### config.mk
export PLATFORM = ihp-sg13g2
export DESIGN_NAME = pipe_control
export DESIGN_NICKNAME = d
export VERILOG_FILES = /design/src/rtl/y86_pkg.sv /design/src/rtl/pipe_hazard_detect.sv /design/src/rtl/pipe_control.sv
export SDC_FILE = /design/constraint.sdc
export NUM_CORES = 1
export LEC_CHECK = 0
export BUFFER_PORTS_ARGS = -buffer_cell sg13g2_buf_4
export CAP_MARGIN = 40
export CORE_ASPECT_RATIO = 0.6
export CORE_MARGIN = 22
export CORE_UTILIZATION = 54
export DETAILED_ROUTE_END_ITERATION = 12
export GPL_ROUTABILITY_DRIVEN = 0
export PLACE_DENSITY = 0.81
export SYNTH_ARGS = -nofsm -noshare
export SYNTH_HDL_FRONTEND = slang
export SYNTH_HIERARCHICAL = 1
export SYNTH_SLANG_ARGS = --single-unit
### constraint.sdc
create_clock -name clk -period 2.1 [get_ports clk]
set_input_delay 0.315 -clock clk [delete_from_list [all_inputs] [get_ports clk]]
set_output_delay 0.315 -clock clk [all_outputs]
set_load 0.02 [all_outputs]
### src/rtl/y86_pkg.sv
// Shared Y86-64 encodings: instruction codes, status codes, the "no register"
// ID and the pipeline-control state type.
package y86_pkg;

    localparam logic [3:0] I_HALT   = 4'h0;
    localparam logic [3:0] I_NOP    = 4'h1;
    localparam logic [3:0] I_MRMOVQ = 4'h5;
    localparam logic [3:0] I_OPQ    = 4'h6;
    localparam logic [3:0] I_JXX    = 4'h7;
    localparam logic [3:0] I_RET    = 4'h9;
    localparam logic [3:0] I_POPQ   = 4'hB;

    localparam logic [1:0] STAT_AOK = 2'd0;
    localparam logic [1:0] STAT_HLT = 2'd1;
    localparam logic [1:0] STAT_ADR = 2'd2;
    localparam logic [1:0] STAT_INS = 2'd3;

    localparam logic [3:0] REG_NONE = 4'hF;

    typedef enum logic [1:0] {
        ST_BOOT   = 2'd0,
        ST_RUN    = 2'd1,
        ST_HALTED = 2'd2
    } pc_state_e;

endpackage

### src/rtl/pipe_hazard_detect.sv
// Combinational hazard terms for the five-stage pipeline: load/use, ret in
// flight, mispredicted branch, and exception in M or W.
module pipe_hazard_detect
    import y86_pkg::*;
(
    input  logic [3:0] D_icode,
    input  logic [3:0] d_srcA,
    input  logic [3:0] d_srcB,
    input  logic [3:0] E_icode,
    input  logic [3:0] E_dstM,
    input  logic       e_Cnd,
    input  logic [3:0] M_icode,
    input  logic [1:0] m_stat,
    input  logic [1:0] W_stat,
    output logic       lu,
    output logic       rt,
    output logic       mp,
    output logic       ex
);

    // REG_NONE guard keeps an absent destination from matching an absent source.
    assign lu = ((E_icode == I_MRMOVQ) || (E_icode == I_POPQ)) &&
                (E_dstM != REG_NONE) &&
                ((E_dstM == d_srcA) || (E_dstM == d_srcB));

    assign rt = (D_icode == I_RET) || (E_icode == I_RET) || (M_icode == I_RET);

    assign mp = (E_icode == I_JXX) && !e_Cnd;

    assign ex = (m_stat != STAT_AOK) || (W_stat != STAT_AOK);

endmodule

### src/rtl/pipe_control.sv
// Y86-64 pipeline control: BOOT/RUN/HALTED sequencing, stall/bubble strobes
// derived from hazard terms, and wrapping performance counters.
module pipe_control
    import y86_pkg::*;
#(
    parameter int CNT_W = 32
) (
    input  logic             clk,
    input  logic             rst_n,
    input  logic             run_en,
    input  logic [3:0]       D_icode,
    input  logic [3:0]       d_srcA,
    input  logic [3:0]       d_srcB,
    input  logic [3:0]       E_icode,
    input  logic [3:0]       E_dstM,
    input  logic             e_Cnd,
    input  logic [3:0]       M_icode,
    input  logic [1:0]       m_stat,
    input  logic [3:0]       W_icode,
    input  logic [1:0]       W_stat,
    output logic             F_stall,
    output logic             D_stall,
    output logic             E_stall,
    output logic             M_stall,
    output logic             W_stall,
    output logic             D_bubble,
    output logic             E_bubble,
    output logic             M_bubble,
    output logic             set_cc_en,
    output logic             halted,
    output logic [1:0]       halt_stat,
    output logic [CNT_W-1:0] cycle_cnt,
    output logic [CNT_W-1:0] retired_cnt,
    output logic [CNT_W-1:0] loaduse_cnt,
    output logic [CNT_W-1:0] mispred_cnt
);

    localparam logic [CNT_W-1:0] CNT_ONE = CNT_W'(1);

    pc_state_e  state_q;
    logic       halted_q;
    logic [1:0] halt_stat_q;
    logic       lu, rt, mp, ex;
    logic       w_exc;
    logic       cnt_en;
    logic [3:0] cnt_inc;

    logic [CNT_W-1:0] cnt_q [4];
    logic [CNT_W-1:0] cnt_d [4];

    pipe_hazard_detect u_hazard (
        .D_icode (D_icode),
        .d_srcA  (d_srcA),
        .d_srcB  (d_srcB),
        .E_icode (E_icode),
        .E_dstM  (E_dstM),
        .e_Cnd   (e_Cnd),
        .M_icode (M_icode),
        .m_stat  (m_stat),
        .W_stat  (W_stat),
        .lu      (lu),
        .rt      (rt),
        .mp      (mp),
        .ex      (ex)
    );

    assign w_exc = (W_stat != STAT_AOK);

    always_comb begin
        F_stall   = 1'b0;
        D_stall   = 1'b0;
        E_stall   = 1'b0;
        M_stall   = 1'b0;
        W_stall   = 1'b0;
        D_bubble  = 1'b0;
        E_bubble  = 1'b0;
        M_bubble  = 1'b0;
        set_cc_en = 1'b0;
        case (state_q)
            ST_BOOT: begin
                D_bubble = 1'b1;
                E_bubble = 1'b1;
                M_bubble = 1'b1;
                W_stall  = 1'b1;
            end
            ST_RUN: begin
                if (run_en) begin
                    F_stall   = lu | rt;
                    D_stall   = lu;
                    D_bubble  = mp | (rt & ~lu);
                    E_bubble  = mp | lu;
                    M_bubble  = ex;
                    W_stall   = w_exc;
                    set_cc_en = (E_icode == I_OPQ) && !ex;
                end else begin
                    F_stall = 1'b1;
                    D_stall = 1'b1;
                    E_stall = 1'b1;
                    M_stall = 1'b1;
                    W_stall = 1'b1;
                end
            end
            default: begin
                F_stall = 1'b1;
                D_stall = 1'b1;
                E_stall = 1'b1;
                M_stall = 1'b1;
                W_stall = 1'b1;
            end
        endcase
    end

    always_ff @(posedge clk or negedge rst_n) begin
        if (!rst_n) begin
            state_q     <= ST_BOOT;
            halted_q    <= 1'b0;
            halt_stat_q <= STAT_AOK;
        end else begin
            case (state_q)
                ST_BOOT: state_q <= ST_RUN;
                ST_RUN: begin
                    if (w_exc) begin
                        state_q     <= ST_HALTED;
                        halted_q    <= 1'b1;
                        halt_stat_q <= W_stat;
                    end
                end
                ST_HALTED: state_q <= ST_HALTED;
                default:   state_q <= ST_BOOT;
            endcase
        end
    end

    // The halting cycle itself (W_stat not AOK) is excluded from all counters.
    assign cnt_en  = (state_q == ST_RUN) && run_en && !w_exc;
    assign cnt_inc = {mp, lu, (W_icode != I_NOP), 1'b1};

    for (genvar gi = 0; gi < 4; gi++) begin : g_cnt
        assign cnt_d[gi] = (cnt_en && cnt_inc[gi]) ? (cnt_q[gi] + CNT_ONE) : cnt_q[gi];

        always_ff @(posedge clk or negedge rst_n) begin
            if (!rst_n) begin
                cnt_q[gi] <= '0;
            end else begin
                cnt_q[gi] <= cnt_d[gi];
            end
        end
    end

    assign halted      = halted_q;
    assign halt_stat   = halt_stat_q;
    assign cycle_cnt   = cnt_q[0];
    assign retired_cnt = cnt_q[1];
    assign loaduse_cnt = cnt_q[2];
    assign mispred_cnt = cnt_q[3];

endmodule
; ---- Yosys cells after proc, flatten, opt, wreduce, memory -nomap -nowiden
; Index checks and enable logic that the tools add are counted.
[word_totals]
reg_bits = 133
inputBits = 36
output_inout_bits = 140
elab_cells = 69
[classes]
n_addsub = 4
eq_ne = 14
mux = 18
bitwise_logic = 5
reduce_logical = 21
[ops]
columns = op, n
row1 = $add 32x1->32 const B, 4
row2 = $eq 4x4->1 const B, 4
row3 = $eq 4x3->1 const B, 3
row4 = $pmux 1 s2, 6
row5 = $mux 1, 10
row6 = $logic_and 1x1->1, 9
row7 = $eq 4x4->1, 2
row8 = $pmux 2 s3, 1
row9 = $logic_or 1x1->1, 5
row10 = $ne 4x1->1 const B, 1
row11 = $ne 4x4->1 const B, 1
row12 = $reduce_bool 2->1, 2
row13 = $logic_not 1->1, 3
row14 = $or 1x1->1, 3
row15 = $eq 2x1->1 const B, 1
row16 = $eq 2x2->1 const B, 1
row17 = $logic_not 2->1, 1
row18 = $mux 2, 1
row19 = $ne 2x2->1 const B, 1
row20 = $reduce_and 2->1, 1
row21 = $and 1x1->1, 1
row22 = $not 1->1, 1

; ---- Depth between registers and ports, before layout
; Gate-level depths: netlist of the first run.
[depth]
word_depth = 9
ltp_mapped = 10
ltp_nobuf = 8

; ---- Cells and area by module
; Netlist of the first run, hierarchy kept.
[modules_own_cells]
columns = mod, n_inst, cells_each, area_each_um2
row1 = pipe_control, 1, 532, 10997.0
row2 = pipe_hazard_detect, 1, 27, 295.7

; ---- Least setup slack after synthesis of the first run
; No wires, ideal clock.
[synth_path]
path_kind = input to register
startpoint = in E_dstM[0]
endpoint = reg cnt_q, in the netlist loaduse_cnt[15]
t_arrival_ps = 1578
required_ps = 1975
setup_slack_ps = 397
path_stages = 10
path_cell_list = xnor2_1 nand4_1 a221oi_1 inv_1 or3_1 buf_1 or3_1 buf_1 nor3_1 xor2_1
[synth_between]
elab_chain_cells = 4
word_cells_on_any_way = 7
cone_classes = 3 x eq/ne / 4 x reduce/logical
[synth_lines]
columns = item, line
row1 = from (decl), pipe_control.sv:15  ; input logic [3:0] E_dstM,
row2 = $ne 4x4->1 or $eq 4x4->1 (tied branches), "pipe_hazard_detect.sv:23, pipe_hazard_detect.sv:24"
row3 = $logic_and 1x1->1 or $logic_or 1x1->1 (tied branches), "pipe_hazard_detect.sv:22, pipe_hazard_detect.sv:24"
row4 = $logic_and 1x1->1 *, pipe_hazard_detect.sv:23  ; (E_dstM != REG_NONE) &&
row5 = via lu, pipe_control.sv:43  ; logic lu, rt, mp, ex;
row6 = $logic_and 1x1->1 *, pipe_control.sv:139  ; assign cnt_d[gi] = (cnt_en && cnt_inc[gi]) ? (cnt_q[gi] + CNT_ONE) : cnt_q[gi];
row7 = "to (signal, indexed assignment)", pipe_control.sv:145  ; cnt_q[gi] <= cnt_d[gi];
row8 = to (decl), pipe_control.sv:48  ; logic [CNT_W-1:0] cnt_q [4];
; Mark *: on every way through the listed nets, which the timed path passes. The rest lies on a longest branch.
; A chain may end at the register's enable or synchronous reset.

; ---- Worst setup path in the final report of the first run
[layout_path]
startpoint = in E_dstM[0]
endpoint = out D_stall
[layout_between]
elab_chain_cells = 5
word_cells_on_any_way = 8
cone_classes = 3 x eq/ne / 2 x mux / 3 x reduce/logical
[layout_lines]
columns = item, line
row1 = $ne 4x4->1 or $eq 4x4->1 (tied branches), "pipe_hazard_detect.sv:23, pipe_hazard_detect.sv:24"
row2 = $logic_and 1x1->1 or $logic_or 1x1->1 (tied branches), "pipe_hazard_detect.sv:22, pipe_hazard_detect.sv:24"
row3 = $logic_and 1x1->1 *, pipe_hazard_detect.sv:23
row4 = via lu, pipe_control.sv:43
row5 = $mux 1 *, pipe_control.sv:87  ; if (run_en) begin
row6 = $pmux 1 s2 *, pipe_control.sv:79  ; case (state_q)
row7 = to (decl), pipe_control.sv:22  ; output logic D_stall,
; Marks and branches as above.

==> impl_metrics.toml, run 1 <==
[setup_path]
path_max_fanout = 3
arrival_ns = 1.40
cp-start-kind = "input pin"
criticalPathCategory = "input pin to primary output"
cp.required_ns = 1.78
cp-end-kind = "primary output"
worstRegToRegCells = 9

[timing]
rsz0062_at_grt = "no"
skew_ns = 0.00736
slew_headroom_pct = 84.6
drv_fanout = 1
timing.fmax_mhz = 584
min_period_ns = 1.71
setup_violations = 0
hold_viol = 0
final_max_slew_viol_count = 0
tns_ns = 0
tightestPinTransition_ns = 0.386
min_period_over_period_pct = 81.5

[yosys]
netlist_area_sq_um = 11300
yosys_most_used_dff = "dfrbpq_1"
ys_seq_elements = 133
synth_nets = 595
yosysWarningCount = 4
syn_avg_cell_area_sq_um = 20.2
synthCells = 559
synth-seq-area-share_pct = 57.7
synth_cell_type_count = 33

[grt]
grt_max_degree = 17
overflow = 0
antenna_found_initial = 0
grt_pass1_vias = 5125
grt_usage_pct = 8.96
grt_pass1_wl_mm = 37.0

[route]
wl_per_cell_um = 29.9
drcViolationCount = 0
vias_per_cell = 6.00
wl_mm = 24.2
antenna_left = 0
via_count = 4847
firstDrtPassIters = 5
drtIter0Drc = 310

[power]
irDropWorstVdd_uv = 10200
power_density_nw_per_um2 = 472
p_leak_uw = 0.454
total_power_uw = 7290

[final_layout]
final_area_sq_um = 15400
antenna_cells = 0
fin_nets = 841
final_util_pct = 75.7
final_cell_mix = "175 x buf_4, 133 x dfrbpq_1, 105 x xnor2_1, 47 x nand3_1, 45 x nand2_1"
area_growth_pct = 36.8
multi_input_area_sq_um = 4430
final_common_cell = "buf_4"
fin_cells = 808
n_fill_cell = 810
seq_area_sq_um = 6520
layout-drive-gt1-share_pct = 29.7

[hold_path]
min_path_cells = 3
hold_path_class = "input pin to register"

[clocking]
numCtsBuffers = 49
cts_sinks = 133
cts_tree = "built"
clockBufferDepth = 3
root_buffer = "buf_8"
post_cts_resized = 0
h-tree-depth = 5
clock_latency_ns = 0.37
holdBufCountCts = 0
cts_setup_buffers = 0
clk_pin_slew_ns = 0.02

[run]
maxCapViolCount = 0

[floorplanning]
start_util_pct = 55.3
fp-row-count = 29
dieArea_sq_um = 36000
io_pins = 176
die_w_um = 231
tap_cells = 0
die_h_um = 156
core-area_sq_um = 20400

[place]
dp_hpwl_mm = 18.9
place_inst = 754
io_buffers = 175
placed_cell_area_sq_um = 13900

[outcome]
status = "finished, violations left"
violations = "max-fanout violations"
[per-stage QoR]
| step | setup WS [ns] | hold WS, ns |
|---|---|---|
| finish | 0.389 | 0.161 |
| floorplan | 0.397 | 0.311 |
| global placement | 0.175 | 0.270 |
| detailed placement | 0.131 | 0.270 |
| CTS | 0.392 | 0.154 |
| global route | 0.239 | 0.154 |
[cells by family (layout without fill, tap and decap cells)]
family | Yosys count | in the layout | synth area share, %
AND/OR/NAND/NOR | 234 | 234 | 20.6
XOR/XNOR | 136 | 136 | 17.5
flip-flops | 133 | 133 | 57.7
buffers and inverters | 43 | 292 | 3.04
AO/OA/AOI/OAI | 13 | 13 | 1.16
[final cells by class]
class	instances	share of cell area (%)
clock inverters	5	0.176
multi-input cells	383	28.7
flip-flops and latches	133	42.2
inverters	24	0.881
clock buffers	49	9.74
repair buffers	214	18.3
[routing by layer]
metal,up-vias,track usage [%],wire length [um]
Metal5,-,0,14
Metal4,2,0.427,479
Metal3,92,13.4,10200
Metal2,2237,23.4,13500
Metal1,2516,-,-
[flip-flops by register name (all words and copies together), names as in the netlist]
register,flops
halted,1
halt_stat,2
state_q,2
mispred_cnt,32
retired_cnt,32
loaduse_cnt,32
cycle_cnt,32
[worst paths after layout]
check,startpoint,to,slack (ns)
max,E_dstM[0],D_stall,0.39
min reg2reg,mispred_cnt[31]$_DFFE_PN0P_,mispred_cnt[31]$_DFFE_PN0P_,0.28
min in group asynchronous,rst_n,mispred_cnt[16]$_DFFE_PN0P_,0.18
max reg2reg,state_q[0]$_DFFE_PN0P_,retired_cnt[20]$_DFFE_PN0P_,0.40
min,W_stat[0],halt_stat[0]$_DFFE_PN0P_,0.16
max in group asynchronous,rst_n,state_q[0]$_DFFE_PN0P_,1.26
[synthesized netlist by cell type (10+ instances only)]
cell | count | area [sq um]
buf_1 | 11 | 79.8
dfrbpq_1 | 133 | 6520
and4_1 | 10 | 145
nand3_1 | 47 | 426
xnor2_1 | 105 | 1520
nor3_1 | 13 | 118
and2_1 | 14 | 127
nand2_1 | 45 | 327
nor2_1 | 19 | 138
xor2_1 | 31 | 450
nand4_1 | 38 | 414
inv_1 | 23 | 125
[critical path, stage by stage]
cell and delay [ns]:
buf_4 0.07, xnor2_1 0.10, nand4_1 0.13, a221oi_1 0.28, inv_1 0.09, buf_1 0.09, a21o_1 0.13, nand2_1 0.07
buf_4 0.12
[power breakdown]
part	internal (uW)	switching, uW
registers	3530	69.9
logic	236	285
clock network	2260	914
Note: power is estimated with default switching activity, not from simulation.
==> run 2: changes to the inputs <==
--- a/config.mk
+++ b/config.mk
@@ -9,10 +9,10 @@
 export CAP_MARGIN = 40
 export CORE_ASPECT_RATIO = 0.6
 export CORE_MARGIN = 22
-export CORE_UTILIZATION = 54
+export CORE_UTILIZATION = 48
 export DETAILED_ROUTE_END_ITERATION = 12
 export GPL_ROUTABILITY_DRIVEN = 0
-export PLACE_DENSITY = 0.81
+export PLACE_DENSITY = 0.76
 export SYNTH_ARGS = -nofsm -noshare
 export SYNTH_HDL_FRONTEND = slang
 export SYNTH_HIERARCHICAL = 1
==> constraint.sdc (replaced) <==
create_clock -name clk -period 1.5 [get_ports clk]
set_input_delay 0.225 -clock clk [delete_from_list [all_inputs] [get_ports clk]]
set_output_delay 0.225 -clock clk [all_outputs]
set_load 0.02 [all_outputs]
==> impl_metrics.toml, run 2 (synthesis gave the netlist of run 1 again) <==
[timing]
skew_ns = 0.00588
fin_hold_ws_ns = 0.0781
tns_ns = -0.0181
min_period_ns = 1.52
timing.fmax_mhz = 659
final_max_slew_viol_count = 0
tightestPinTransition_ns = 0.276
min_period_over_period_pct = 101
rsz0062_at_grt = "yes"
hold_viol = 0
slew_headroom_pct = 89.0
setup_slack_ns = -0.0181
drv_fanout = 1
setup_violations = 2

[route]
wl_mm = 25.0
drcViolationCount = 0
wl_metal3_mm = 10.7
drtIter0Drc = 196
wl_per_cell_um = 29.3
via_count = 4996
vias_per_cell = 5.85
firstDrtPassIters = 5
wl_metal4_um = 424
metal2Wirelength_mm = 13.9
antenna_left = 0

[final_layout]
final_common_cell = "buf_4"
fin_cells = 854
n_fill_cell = 997
fin_nets = 887
antenna_cells = 0
multi_input_area_sq_um = 4490
final_util_pct = 69.1
area_growth_pct = 41.7
seq_area_sq_um = 6530
layout-drive-gt1-share_pct = 31.7
final_cell_mix = "170 x buf_4, 127 x dfrbpq_1, 105 x xnor2_1, 65 x buf_1, 47 x nand3_1"

[floorplanning]
fp-row-count = 31
core-area_sq_um = 23200
die_w_um = 242
start_util_pct = 48.7
dieArea_sq_um = 39400
die_h_um = 163
io_pins = 176
tap_cells = 0

[clocking]
cts_tree = "built"
h-tree-depth = 5
clock_latency_ns = 0.36
holdBufCountCts = 0
root_buffer = "buf_8"
clk_pin_slew_ns = 0.02
clockBufferDepth = 3
numCtsBuffers = 49
cts_sinks = 133

[power]
irDropWorstVdd_uv = 11200
power_density_nw_per_um2 = 643
p_leak_uw = 0.597

[grt]
antenna_found_initial = 0
grt_pass1_vias = 5242
grt_pass1_wl_mm = 38.4
grt_max_degree = 17
grt_usage_pct = 8.42
overflow = 0

[setup_path]
cp-end-kind = "primary output"
cp-start-kind = "input pin"
worstReg2RegStart = "retired_cnt[3]$_DFFE_PN0P_"
criticalPathCategory = "input pin to primary output"
cp.required_ns = 1.27
arrival_ns = 1.29
worstRegToRegCells = 7
r2r_end = "retired_cnt[26]$_DFFE_PN0P_"
rrSetupSlack_ns = 0.09
path_max_fanout = 2

[place]
dp_hpwl_mm = 19.8
place_inst = 792
io_buffers = 175

[run]
maxCapViolCount = 0

[outcome]
status = "finished, violations left"
violations = "max-fanout violations, negative setup slack"

[hold_path]
hold_end = "halt_stat[1]$_DFFE_PN0P_"
hp-start = "W_stat[1]"
hold_path_class = "input pin to register"
min_path_cells = 3
[run 2: cell count changes in the layout (fill, tap and decap cells not counted), sizes merged]
cell and change:
buf +46
[run 2: critical path: stages]
cell and delay (ns):
buf_4 0.07, xnor2_1 0.10, nand4_1 0.17, a221oi_1 0.23, buf_2 0.14, nor2b_1 0.04, o21ai_1 0.10, a21oi_1 0.10
buf_4 0.11
[run 2: final cells by class]
| cell class | count | share of cell area (%) |
|---|---|---|
| clock buffers | 49 | 9.40 |
| clock inverters | 5 | 0.170 |
| inverters | 24 | 0.850 |
| multi-input cells | 383 | 28.1 |
| flip-flops and latches | 133 | 40.8 |
| repair buffers | 260 | 20.7 |
[run 2: what timing repair did]
action,in CTS,in global routing
cloned,0,0
pin swaps,1,23
setup buffers,1,7
resized for setup,1,24
endpoints found under the setup margin,3,26
[run 2: where the power goes]
| part | switching (uW) | total (uW) | internal [uW] |
|---|---|---|---|
| clock | 1270 | 4440 | 3160 |
| combinational | 478 | 865 | 387 |
| sequential | 44.5 | 4980 | 4940 |
[run 2: per-layer routing]
metal | GRT usage (%) | part of all wire [%] | vias up
Metal3 | 12.9 | 43 | 87
Metal2 | 21.8 | 56 | 2309
Metal1 | - | - | 2600
Metal5 | 0 | 0 | -
Metal4 | 0 | 1.7 | 0
[run 2: worst max-delay path by stage]
stage / from / to / slack [ns]
global placement: E_dstM[0] / loaduse_cnt[25]$_DFFE_PN0P_ / -0.17
detailed placement: E_dstM[1] / loaduse_cnt[25]$_DFFE_PN0P_ / -0.26
global route: E_dstM[0] / D_bubble / -0.11
finish: d_srcB[0] / D_bubble / -0.02
floorplan: E_dstM[0] / loaduse_cnt[15]$_DFFE_PN0P_ / -0.003
CTS: E_dstM[1] / D_bubble / 0.01
[run 2: through the flow]
step / setup WS (ns) / area, sq um / total power (uW)
after floorplan: -0.00311 / 11400 / 5410
final: -0.0181 / 16000 / 10300
after detailed placement: -0.260 / 14300 / 5850
after global routing: -0.107 / 16000 / 10600
after global placement: -0.172 / 14300 / 5830
after CTS: 0.0110 / 15800 / 10300
==> run 3: changes to the inputs <==
--- a/config.mk
+++ b/config.mk
@@ -7,7 +7,6 @@
 export LEC_CHECK = 0
 export BUFFER_PORTS_ARGS = -buffer_cell sg13g2_buf_4
 export CAP_MARGIN = 40
-export CORE_ASPECT_RATIO = 0.6
 export CORE_MARGIN = 22
 export CORE_UTILIZATION = 48
 export DETAILED_ROUTE_END_ITERATION = 12
==> impl_metrics.toml, run 3 (synthesis gave the netlist of run 1 again) <==
[place]
io_buffers = 175
dp_hpwl_mm = 18.7
placed_cell_area_sq_um = 14200
place_inst = 786
post-place-ws_ns = -0.172

[setup_path]
slowest_stage = "or4_1"
cp-end-kind = "register"
path_max_fanout = 8
rrSetupSlack_ns = 0.08
critPathMaxStageDelay_ns = 0.25
path_cells = "nand3_1, or4_1, nor4_2, buf_8, buf_1, nand3_1, xnor2_1"
cp_num_buf_inv = 2
cp.required_ns = 1.74
cp-start-kind = "register"
crit_top_cell = "nand3_1"
arrival_ns = 1.66
cp_top_family = "simple AND/OR/NAND/NOR gates"
criticalPathCategory = "register to register"

[floorplanning]
die_h_um = 197
tap_cells = 0
die_w_um = 197
io_pins = 176
fp-row-count = 40
dieArea_sq_um = 39000
core-area_sq_um = 23200
start_util_pct = 48.8

[timing]
drv_fanout = 1
tightestPinTransition_ns = 0.271
fin_hold_ws_ns = 0.0650
slew_headroom_pct = 89.2
setup_violations = 0
min_period_ns = 1.42
min_period_over_period_pct = 94.7
setup_slack_ns = 0.0789
final_max_slew_viol_count = 0
hold_viol = 0
skew_ns = 0.00512
timing.fmax_mhz = 704

[grt]
antenna_found_initial = 0
grt_usage_pct = 8.33
overflow = 0
grt_max_degree = 17
grt_pass1_wl_mm = 36.5
grt_pass1_vias = 5079

[route]
firstDrtPassIters = 4
drcViolationCount = 0
wl_per_cell_um = 28.0
drtIter0Drc = 216
vias_per_cell = 5.73
via_count = 4874
antenna_left = 0
wl_mm = 23.8

[power]
p_leak_uw = 0.600
irDropWorstVdd_uv = 17300
power_density_nw_per_um2 = 646
total_power_uw = 10200

[final_layout]
final_common_cell = "buf_4"
fin_cells = 850
fin_nets = 883
antenna_cells = 0
final_cell_mix = "180 x buf_4, 133 x dfrbpq_1, 105 x xnor2_1, 65 x buf_1, 47 x nand3_1"
layout-drive-gt1-share_pct = 30.2
final_area_sq_um = 15900
area_growth_pct = 40.4

[hold_path]
hold_path_class = "input pin to register"

[clocking]
cts_sinks = 133
root_buffer = "buf_8"
clk_pin_slew_ns = 0.03
cts_tree = "built"
clockBufferDepth = 3
h-tree-depth = 5
clock_latency_ns = 0.37
numCtsBuffers = 49
holdBufCountCts = 0

[outcome]
status = "finished, violations left"
violations = "max-fanout violations"

[run]
maxCapViolCount = 0
## run 3: path summary, 6_finish.rpt
path                                               end  cells after the start                         from
max reg2reg                retired_cnt[23]$_DFFE_PN0P_                      7   retired_cnt[5]$_DFFE_PN0P_
min                           halt_stat[1]$_DFFE_PN0P_                      3                    W_stat[1]
max                        retired_cnt[23]$_DFFE_PN0P_                      7   retired_cnt[5]$_DFFE_PN0P_
min reg2reg                mispred_cnt[31]$_DFFE_PN0P_                      1  mispred_cnt[31]$_DFFE_PN0P_
max in group asynchronous  mispred_cnt[22]$_DFFE_PN0P_                      3                        rst_n
min in group asynchronous  mispred_cnt[10]$_DFFE_PN0P_                      1                        rst_n
## run 3: worst reg2reg max path, stage by stage, from the launching register on
cell and delay (ns):
dfrbpq_1 0.22, nand3_1 0.17, or4_1 0.25, nor4_2 0.18, buf_8 0.12, buf_1 0.13, nand3_1 0.11, xnor2_1 0.11
## run 3: area by class of cell
cell class              count  area [sq um]
fillers                  1026          7300
flip-flops and latches    133          6520
multi-input cells         383          4470
repair buffers            256          3200
clock buffers              49          1500
inverters                  24           136
clock inverters             5          27.2
## run 3: per-layer routing
| metal | GRT usage (%) | share of wire [%] | routed length [um] |
|---|---|---|---|
| Metal4 | 0 | 1.4 | 324 |
| Metal5 | 0 | 0 | 0 |
| Metal2 | 21.5 | 57 | 13500 |
| Metal3 | 12.8 | 42 | 9940 |
## run 3: what timing repair did
action,CTS,global route
pin swaps,0,9
gates resized for setup,1,0
endpoints found under the setup margin,1,23
setup buffers,0,10
## run 3: report_power, final
| part | switching [uW] | internal (uW) |
|---|---|---|
| sequential | 65.6 | 4940 |
| clock | 1270 | 3170 |
| combinational | 440 | 356 |
## run 3: per-stage QoR
stage	util, %	setup TNS [ns]
CTS	68.1	0
global placement	61.4	-2.98
floorplan	-	-0.00311
detailed placement	61.4	-4.19
finish	68.5	0
global route	68.5	-0.00915
